$ cat src/rtl/cnn_pkg.sv
// cnn_pkg: shared CNN layer dimensions and the pooling FSM state type
package cnn_pkg;
  localparam int DATA_SIZE = 64;
  localparam int NUM_CH = 16;
  localparam int IN_DIM = 26;
  localparam int POOL_DIM = 2;
  typedef enum logic [2:0] {IDLE, READ, CMP, WRITE, FIN} pool_state_t;
endpackage

$ cat src/rtl/pool_addr_gen.sv
// pool_addr_gen: window counters (c, oy, ox, in-window ky/kx) and flat read/write address arithmetic
module pool_addr_gen #(
  parameter int NUM_CH = cnn_pkg::NUM_CH,
  parameter int IN_DIM = cnn_pkg::IN_DIM,
  parameter int POOL_DIM = cnn_pkg::POOL_DIM
) (
  input  logic        clk,
  input  logic        reset,
  input  logic        rd_step,
  input  logic        win_step,
  output logic        last_k,
  output logic        last_win,
  output logic [15:0] rd_addr,
  output logic [15:0] wr_addr
);
  import cnn_pkg::*;
  localparam int OUT_DIM = IN_DIM / POOL_DIM;
  logic [15:0] kx, ky, ox, oy, c;
  logic lx, lox, loy;
  assign lx = kx == 16'(POOL_DIM - 1);
  assign last_k = lx && ky == 16'(POOL_DIM - 1);
  assign lox = ox == 16'(OUT_DIM - 1);
  assign loy = oy == 16'(OUT_DIM - 1);
  assign last_win = lox && loy && c == 16'(NUM_CH - 1);
  // all counters wrap to zero after the final window, so no explicit clear is needed
  always_ff @(posedge clk or negedge reset)
    if (!reset) begin
      kx <= '0;
      ky <= '0;
      ox <= '0;
      oy <= '0;
      c  <= '0;
    end else begin
      if (rd_step) begin
        kx <= lx ? '0 : kx + 1'b1;
        ky <= last_k ? '0 : lx ? ky + 1'b1 : ky;
      end
      if (win_step) begin
        ox <= lox ? '0 : ox + 1'b1;
        oy <= lox ? (loy ? '0 : oy + 1'b1) : oy;
        c  <= lox && loy ? (last_win ? '0 : c + 1'b1) : c;
      end
    end
  assign rd_addr = c * 16'(IN_DIM * IN_DIM) + (oy * 16'(POOL_DIM) + ky) * 16'(IN_DIM)
                 + ox * 16'(POOL_DIM) + kx;
  assign wr_addr = c * 16'(OUT_DIM * OUT_DIM) + oy * 16'(OUT_DIM) + ox;
endmodule

$ cat src/rtl/l2_maxpool.sv
// l2_maxpool: signed max-pooling engine over a flat CHW input memory.
// Define L2_MAXPOOL_RELU_EN to clamp the written maximum at zero (fused ReLU).
module l2_maxpool #(
  parameter int DATA_SIZE = cnn_pkg::DATA_SIZE,
  parameter int NUM_CH = cnn_pkg::NUM_CH,
  parameter int IN_DIM = cnn_pkg::IN_DIM,
  parameter int POOL_DIM = cnn_pkg::POOL_DIM
) (
  input  logic                        clk,
  input  logic                        reset,
  input  logic                        start,
  output logic                        busy,
  output logic                        done,
  output logic                        rd_en,
  output logic [15:0]                 rd_addr,
  input  logic signed [DATA_SIZE-1:0] rd_data,
  output logic                        wr_en,
  output logic [15:0]                 wr_addr,
  output logic [DATA_SIZE-1:0]        wr_data
);
  import cnn_pkg::*;
  pool_state_t state, state_nx;
  logic last_k, last_win, vld, first;
  logic signed [DATA_SIZE-1:0] acc;
  pool_addr_gen #(.NUM_CH(NUM_CH), .IN_DIM(IN_DIM), .POOL_DIM(POOL_DIM)) u_addr (
    .clk(clk),
    .reset(reset),
    .rd_step(rd_en),
    .win_step(wr_en),
    .last_k(last_k),
    .last_win(last_win),
    .rd_addr(rd_addr),
    .wr_addr(wr_addr)
  );
  always_ff @(posedge clk or negedge reset)
    if (!reset) state <= IDLE;
    else state <= state_nx;
  always_comb begin
    state_nx = state == IDLE  ? (start ? READ : IDLE)
             : state == READ  ? (last_k ? CMP : READ)
             : state == CMP   ? WRITE
             : state == WRITE ? (last_win ? FIN : READ)
             : IDLE;
  end
  assign rd_en = state == READ;
  assign wr_en = state == WRITE;
  assign done = state == FIN;
  assign busy = rd_en || wr_en || state == CMP;
  // vld/first track the read issued last cycle; first marks the opening read of a window
  always_ff @(posedge clk or negedge reset)
    if (!reset) begin
      vld   <= 1'b0;
      first <= 1'b0;
      acc   <= '0;
    end else begin
      vld   <= rd_en;
      first <= rd_en && !vld;
      if (vld) acc <= first || rd_data > acc ? rd_data : acc;
    end
`ifdef L2_MAXPOOL_RELU_EN
  assign wr_data = acc[DATA_SIZE-1] ? '0 : acc;
`else
  assign wr_data = acc;
`endif
endmodule

$ cat config.mk
export PLATFORM = ihp-sg13g2
export DESIGN_NAME = l2_maxpool
export DESIGN_NICKNAME = d
export VERILOG_FILES = /design/src/rtl/cnn_pkg.sv /design/src/rtl/pool_addr_gen.sv /design/src/rtl/l2_maxpool.sv
export SDC_FILE = /design/constraint.sdc
export NUM_CORES = 1
export LEC_CHECK = 0
export BUFFER_PORTS_ARGS = -buffer_cell sg13g2_buf_2
export CAP_MARGIN = 20
export CORE_MARGIN = 25
export CORE_UTILIZATION = 52
export DETAILED_ROUTE_END_ITERATION = 7
export GPL_TIMING_DRIVEN = 0
export PLACE_DENSITY_LB_ADDON = 0.15
export SLEW_MARGIN = 20
export SYNTH_ARGS = -nofsm -noshare
export SYNTH_HDL_FRONTEND = slang
export SYNTH_SLANG_ARGS = --single-unit
$ cat constraint.sdc
create_clock -name clk -period 3.9 [get_ports clk]
set_clock_uncertainty 0.15 [all_clocks]
set_input_delay 0 -clock clk [delete_from_list [all_inputs] [get_ports clk]]
set_output_delay 0 -clock clk [all_outputs]
set_load 0.005 [all_outputs]
==> metrics.csv, run 1 <==
metric,value,unit
path_clk_slew,0.03,ns
ys_seq_area_share,23.5,%
wl_metal3,33.1,mm
slowest_stage,dfrbpq_2,
finalWorstSetupSlack,-0.330,ns
antenna_found_initial,0,
antennaDiodeCount,0,
drc_errors,0,
die_y,295,um
ios,167,
worst_setup_path_end_kind,primary output,
post-route-min-period,4.23,ns
max_clock_freq,236,MHz
status,"complete, but fails checks",
synth_top_area_cell,dfrbpq_1,
hpwl,60.0,mm
groute.usage.overall,11.7,%
taps,0,
p_leak,1540,nW
critPathArrivalTime,4.08,ns
h-tree-depth,5,
grt_pass1_vias,17700,
cts_tree,done,
syn_to_final_growth,23.4,%
yosys-top-cells-area,"dfrbpq_1, xnor2_1, xor2_1",
violations,"fanout limit, setup timing",
numCtsBuffers,49,
synth-xor-area-share,22.4,%
critPathLaunchType,flip-flop,
yosys_most_used_dff,dfrbpq_1,
criticalPathCategory,flip-flop to primary output,
drive_above_1_share,13.4,%
place_ws,-0.644,ns
netlist-cell-type-count,37,
place_congestion,0.541,
grt_setup_unrepaired,true,
synth-simple-area-share,25.6,%
holdWs,0.0432,ns
nets,3125,
min_period_over_period,108,%
grt_pass1_wl,120,mm
syn_nets,2494,
synth_warnings,1,
final_area,38400,um^2
synth_area,31100,um^2
die_x,295,um
vias,19000,
grt_max_degree,17,
core,59000,um^2
metal4WireLength,5.95,mm
viasPerCell,6.19,
post_drt_wl_per_cell,26.1,um
placed_cell_area,33400,um^2
maxCapViolations,0,
io_buffer_count,163,
routed_wl,79.9,mm
hp-class,primary input to flip-flop,
synth_top_cell_area_share,23.5,%
crit_required,3.75,ns
irDropWorstVdd,10.5,mV
hold_violations,0,
clock-sinks,149,
fillers,3059,
ys_seq_elements,149,
relSlewSlack,77.7,%
syn_area_per_cell,12.8,um^2
r2r_setup_slack,0.61,ns
clk_path_buf_depth,3,
max_stage_delay,0.19,ns
powerDensity,123,nW/um^2
dr.pass1.iters,6,
initial_utilization,52.8,%
maxSlewViolCount,0,
clock_latency,0.37,ns
wl_metal2,40.8,mm
setup_viol,10,
crit_path_frequent_cell,buf_1,
synth_comb_area_leader,simple AND/OR/NAND/NOR gates,
syn_inst,2427,
overflow,0,
drt_iter0_drc,1561,
cts_root_buf,buf_8,
synth-compound-area-share,15.4,%
dieArea,86800,um^2
muxShareOfSynthArea,4.78,%
drv_fanout,1,
final_antenna_net_count,0,
cp_max_fo,8,
core.rowCount,64,
worstMarginPinSlew,0.560,ns
## worst max-delay path, delay by kind of cell, from the launching register on
kind                      cells  cell delay [ns]
xor gates and xnor gates      5             0.66
DFF                           1             0.19
buffers and inverters        38             2.85
## where the power goes
part	internal (mW)	switching (mW)
sequential	2.23	0.110
combinational	0.283	0.266
clock	1.23	0.590
total	3.74	0.965
## final cells by class
cell class	instances	area, um^2	share of cell area (%)
plain buffers	226	2030	5.29
clock buffers	49	1500	3.92
repair buffers	600	5620	14.6
inverters	82	450	1.17
clock inverters	11	59.9	0.156
flip-flops and latches	149	7310	19.0
multi-input cells	1950	21400	55.8
## what timing repair did
action	CTS	global route
hold buffers	65	0
setup buffers	201	68
pin swaps	96	74
hold endpoints to repair	65	0
endpoints found under the setup margin	12	13
gates resized for setup	116	36
## cell families after synthesis
logic type | count (synthesis)
simple gates | 919
xor+xnor | 481
compound gates | 468
buf+inv | 328
flops | 149
mux | 82
## cells in the mapped netlist (all sizes together), types with 34 or more instances
cell type and instances:
a221oi 51, nor4 38, a22oi 37, nand3 69, nor3 55, inv 82, nand4 38, a21oi 153
a21o 51, nand2 233, dfrbpq 149, nor2b 65, xnor2 359, o21ai 176, and2 50, xor2 122
mux2 82, or2 34, buf 246, nand2b 91, nor2 195
## stage by stage
stage	util (%)	std cells	setup TNS, ns	total power [mW]
floorplan	-	2427	0	2.58
global placement	55.3	2590	-0.238	2.83
detailed placement	56.6	2698	-2.36	2.84
CTS	64.2	3006	-0.773	4.70
global route	65.1	3067	-6.11	4.86
finish	65.1	3067	-2.00	4.71
## metal layers
metal / share of wire (%) / vias to the layer above / track usage, %
Metal1: - / 9485 / -
Metal2: 51 / 8658 / 29.8
Metal3: 41 / 832 / 17.1
Metal4: 7.4 / 4 / 1.16
Metal5: 0.14 / - / 0.0638
## cells in the final DEF (no fill, tap or decap), types with 17 or more instances in the layout
master,count
nor2_1,185
nor4_1,32
or2_1,34
xnor2_1,359
a21o_1,49
xor2_1,122
buf_4,28
nand3_1,69
a22oi_1,37
nand2_1,224
a21oi_2,19
mux2_1,82
a221oi_1,51
buf_1,462
nand4_1,38
buf_8,56
buf_16,17
dfrbpq_1,145
and2_1,48
inv_1,91
and3_1,26
buf_2,247
o21ai_1,176
nor2b_1,60
nand2b_1,91
dlygate4sd3_1,65
nor3_1,50
a21oi_1,134
## registers in the layout (all words and copies together) (netlist names)
name       flops
first          1
state          3
u_addr.c      16
u_addr.kx     16
u_addr.ky     16
u_addr.ox     16
u_addr.oy     16
vld            1
wr_data       64
## final timing paths
path,start,cells after the start,endpoint
worst max-delay path,u_addr.oy[1],43,wr_addr[3]
worst min-delay path,start,4,state[0]
max in group asynchronous,reset,6,wr_data[34]
worst min register to register,vld,1,first
worst max register to register,wr_data[0],24,wr_data[11]
min in group asynchronous,reset,3,u_addr.ox[5]
Note: power is estimated with default switching activity, not from simulation.
==> run 2: changes to the inputs <==
CTS_CLUSTER_DIAMETER = 50   (was not set)
PLACE_DENSITY = 0.74   (was not set)
PLACE_DENSITY_LB_ADDON = not set   (was 0.15)
==> run 2 against run 1 <==
  * The run still ends with fanout limit, setup timing unresolved
  * Fmax down 1.1%
  * Worst setup slack worse by 0.047 ns
  * Register-to-register slack worse by 0.07 ns
  * Wire length up 3.5%
  * Sequential power about the same
==> metrics.csv, run 2 (same netlist as run 1, synthesis figures left out) <==
metric,value,unit
grt_pass1_vias,17800,
die_y,295,um
max_clock_freq,234,MHz
antennaDiodeCount,0,
drive_above_1_share,14.6,%
p_seq_share,49.5,%
clock-sinks,149,
layout_commonest_cell,buf_1,
hold_violations,0,
power_switching,1.00,mW
criticalPathCategory,flip-flop to primary output,
wl_metal3,33.5,mm
taps,0,
drt_iter0_drc,1715,
placed_cells,2698,
routed_wl,82.7,mm
h-tree-depth,5,
p_comb_share,11.9,%
crit_path_frequent_cell,buf_2,
worst_setup_path_end_kind,primary output,
cp_max_fo,7,
initial_utilization,52.8,%
p_sw_share,21.1,%
grt_pass1_wl,122,mm
pwr-share-clk,38.6,%
dr.pass1.iters,5,
r2r_setup_slack,0.54,ns
grt_setup_unrepaired,true,
max_stage_delay,0.23,ns
io_buffer_count,163,
instances_no_fill,3073,
hp-class,primary input to asynchronous set/reset pin,
largest_reg_flops,64,
final_cell_mix,"buf_1, xnor2_1, buf_2",
overflow,0,
fillers,2937,
internal_power,3.75,mW
critPathArrivalTime,4.13,ns
holdWs,0.0604,ns
die_x,295,um
vias,19500,
finish.utilization,66.0,%
crit_required,3.75,ns
core.rowCount,64,
drv_fanout,1,
place_congestion,0.551,
relSlewSlack,77.5,%
clock_latency,0.38,ns
powerDensity,122,nW/um^2
maxCapViolations,0,
metal4WireLength,7.33,mm
critPathLaunchType,flip-flop,
ios,167,
cts_tree,done,
post-route-min-period,4.28,ns
p_leak,1540,nW
nets,3131,
final_antenna_net_count,0,
antenna_found_initial,0,
violations,"fanout limit, setup timing",
wl_metal2,41.8,mm
drc_errors,0,
syn_to_final_growth,25.1,%
maxSlewViolCount,0,
path_clk_slew,0.03,ns
cts_root_buf,buf_8,
status,"complete, but fails checks",
hpwl,60.0,mm
worstMarginPinSlew,0.563,ns
min_period_over_period,110,%
groute.usage.overall,11.9,%
dieArea,86800,um^2
finalWorstSetupSlack,-0.377,ns
post_drt_wl_per_cell,26.9,um
irDropWorstVdd,5.93,mV
grt_max_degree,17,
viasPerCell,6.33,
setup_viol,7,
clk_path_buf_depth,3,
core,59000,um^2
slowest_stage,nor4_2,
numCtsBuffers,49,
[run 2: cell types whose count changed in the layout (fill, tap and decap cells not counted), sizes merged]
| cell | before | now |
|---|---|---|
| buf | 810 | 806 |
| dlygate4sd3 | 65 | 75 |
[run 2: layout make-up]
cell class / count / area (um^2) / share of cell area [%]
inverters: 82 / 454 / 1.17
clock inverters: 11 / 59.9 / 0.154
clock buffers: 49 / 1500 / 3.86
flip-flops and latches: 149 / 7310 / 18.8
multi-input cells: 1950 / 21500 / 55.3
repair buffers: 608 / 6010 / 15.4
plain buffers: 224 / 2050 / 5.28
[run 2: metal layers]
metal	share of wire, %	global-route usage, %
Metal3	41	17.0
Metal5	0.012	0
Metal2	51	30.7
Metal4	8.9	1.30
[run 2: final timing paths]
path	startpoint	endpoint	depth (start not counted)
max reg2reg	wr_data[0]	wr_data[27]	24
min reg2reg	vld	first	1
max	u_addr.oy[1]	rd_addr[15]	31
min in group clk	rd_data[12]	wr_data[12]	3
min	reset	u_addr.ky[10]	3
max in group asynchronous	reset	u_addr.ox[1]	6
[run 2: through the flow]
stage | cell area [um^2] | total power [mW] | setup TNS [ns] | setup WS [ns]
finish | 38900 | 4.75 | -1.24 | -0.377
global route | 38900 | 4.89 | -3.75 | -0.665
CTS | 37900 | 4.71 | -0.576 | -0.273
detailed placement | 33400 | 2.85 | -2.38 | -0.667
global placement | 32600 | 2.83 | -0.174 | -0.174
floorplan | 31100 | 2.58 | 0 | 0.277
[run 2: power by group through the flow]
stage	logic [mW]	registers (mW)	clock network, mW
3_3_place_gp	0.478	2.35	0
5_1_grt	0.609	2.36	1.92
6_report	0.566	2.35	1.83
2_1_floorplan	0.244	2.34	0
4_1_cts	0.544	2.34	1.83
3_5_place_dp	0.494	2.36	0
[run 2: worst max-delay path: cells and delay by family (launching register included)]
family | cells | cell delay (ns)
DFF | 1 | 0.19
and+or+nand+nor | 7 | 0.93
buffers and inverters | 11 | 1.17
AOI/OAI and AO/OA | 10 | 1.15
xor gates and xnor gates | 3 | 0.30
[run 2: what timing repair did]
item                       CTS  global route
hold endpoints to repair    65             7
setup buffers              179            89
setup endpoints to repair   12            11
hold buffers                68             7
resized for setup          148            58
pin swaps                  115            87
==> run 3: changes to the inputs <==
CORE_MARGIN = 24   (was 25)
==> run 3 against run 2 <==
  * The flow still finishes with violations (fanout limit, setup timing)
  * Count of clock-buffer cells in the layout is the same
  * Register-to-register slack improved by 0.11 ns
  * Worst setup slack worse by 0.00071 ns
  * Hold slack worse by 0.012 ns
  * Fmax is essentially flat
  * Combinational power fell by 2%
  * Power decreased by 0.41%
  * Design area down 1.6%
  * Non-clock buffer count decreased by 45
  * Final cell count is 1.5% lower
  * Via count decreased by 1.3%
  * Sequential share of layout area increased by 0.31 points
  * Critical path type unchanged
==> metrics.csv, run 3 (same netlist as run 1, synthesis figures left out) <==
metric,value,unit
powerDensity,124,nW/um^2
maxCapViolations,0,
largest_reg_flops,64,
holdWs,0.0483,ns
criticalPathCategory,flip-flop to primary output,
status,"complete, but fails checks",
drv_fanout,1,
p_comb_share,11.8,%
critPathArrivalTime,4.13,ns
path_clk_slew,0.03,ns
dr.pass1.iters,5,
metal4WireLength,6.60,mm
relSlewSlack,76.9,%
internal_power,3.74,mW
p_seq_share,49.6,%
ios,167,
die_x,293,um
syn_to_final_growth,23.0,%
worstMarginPinSlew,0.579,ns
h-tree-depth,5,
finalWorstSetupSlack,-0.377,ns
groute.usage.overall,11.9,%
cp_max_fo,7,
finalSetupTns,-1.05,ns
grt_pass1_vias,17700,
core,59100,um^2
fillers,2982,
initial_utilization,52.7,%
slowest_stage,nor4_2,
antenna_found_initial,0,
final_antenna_net_count,0,
die_y,293,um
final_area,38300,um^2
taps,0,
p_sw_share,20.8,%
drive_above_1_share,13.8,%
overflow,0,
finish.utilization,64.8,%
core.rowCount,64,
layout_commonest_cell,buf_1,
place_congestion,0.579,
placed_cell_area,33400,um^2
p_total,4.73,mW
min_period_over_period,110,%
numCtsBuffers,49,
grt_max_degree,17,
max_stage_delay,0.20,ns
post-route-min-period,4.28,ns
clk_path_buf_depth,3,
irDropWorstVdd,5.84,mV
drc_errors,0,
p_leak,1580,nW
dieArea,85600,um^2
hp-class,primary input to flip-flop,
drt_iter0_drc,1575,
r2r_setup_slack,0.65,ns
viasPerCell,6.34,
maxSlewViolCount,0,
antennaDiodeCount,0,
clock_latency,0.38,ns
violations,"fanout limit, setup timing",
worst_setup_path_end_kind,primary output,
hold_violations,0,
max_clock_freq,234,MHz
io_buffer_count,163,
wl_metal3,32.9,mm
hpwl,59.2,mm
wl_metal2,40.8,mm
crit_required,3.75,ns
critPathLaunchType,flip-flop,
pwr-share-clk,38.7,%
grt_pass1_wl,121,mm
clock-sinks,149,
final_cell_mix,"buf_1, xnor2_1, buf_2",
post_drt_wl_per_cell,26.5,um
cts_root_buf,buf_8,
cts_tree,done,
power_switching,0.985,mW
crit_path_frequent_cell,buf_2,
routed_wl,80.4,mm
grt_setup_unrepaired,true,
setup_viol,5,
nets,3086,
vias,19200,
-- run 3: worst paths after layout --
check,from,end,cells after the start
worst max-delay path,u_addr.oy[1],rd_addr[15],32
worst min-delay path,rd_data[26],wr_data[26],3
worst max register to register,wr_data[0],wr_data[23],24
worst min register to register,vld,first,1
max in group asynchronous,reset,u_addr.kx[11],6
min in group asynchronous,reset,u_addr.oy[5],3
-- run 3: layout make-up --
cell class              instances  area (um^2)  share of cell area, %
plain buffers                 223         1960                   5.12
clock buffers                  49         1500                   3.93
flip-flops and latches        149         7310                   19.1
inverters                      82          454                   1.18
repair buffers                564         5530                   14.5
multi-input cells            1950        21500                   56.1
clock inverters                11         59.9                  0.156
-- run 3: per-layer routing --
metal	up-vias	part of all wire, %	GRT usage, %
Metal5	-	0.049	0
Metal4	2	8.2	0.845
Metal3	990	41	17.3
Metal2	8812	51	30.8
Metal1	9399	-	-
-- run 3: metrics by stage --
step	setup WS, ns	instances
2_1_floorplan	0.277	2427
3_3_place_gp	-0.201	2590
3_5_place_dp	-0.663	2698
4_1_cts	-0.289	2961
5_1_grt	-0.737	3028
6_report	-0.377	3028
-- run 3: repair_timing --
action	4_1_cts	5_1_grt
setup endpoints to repair	12	9
hold endpoints to repair	65	1
setup buffers	149	77
hold buffers	69	1
resized for setup	128	52
pin swaps	94	102
-- run 3: worst max-delay path: cells and delay by family (launching register included) --
kind	cells	cell delay, ns
buffers and inverters	14	1.57
AOI/OAI and AO/OA	7	0.81
and+or+nand+nor	7	0.68
xor gates and xnor gates	4	0.53
DFF	1	0.19
-- run 3: power by group through the flow --
| stage | Clock, mW | Combinational [mW] | Sequential [mW] |
|---|---|---|---|
| floorplan | 0 | 0.244 | 2.34 |
| global placement | 0 | 0.477 | 2.35 |
| detailed placement | 0 | 0.492 | 2.35 |
| CTS | 1.84 | 0.540 | 2.34 |
| global route | 1.92 | 0.602 | 2.36 |
| finish | 1.83 | 0.556 | 2.34 |
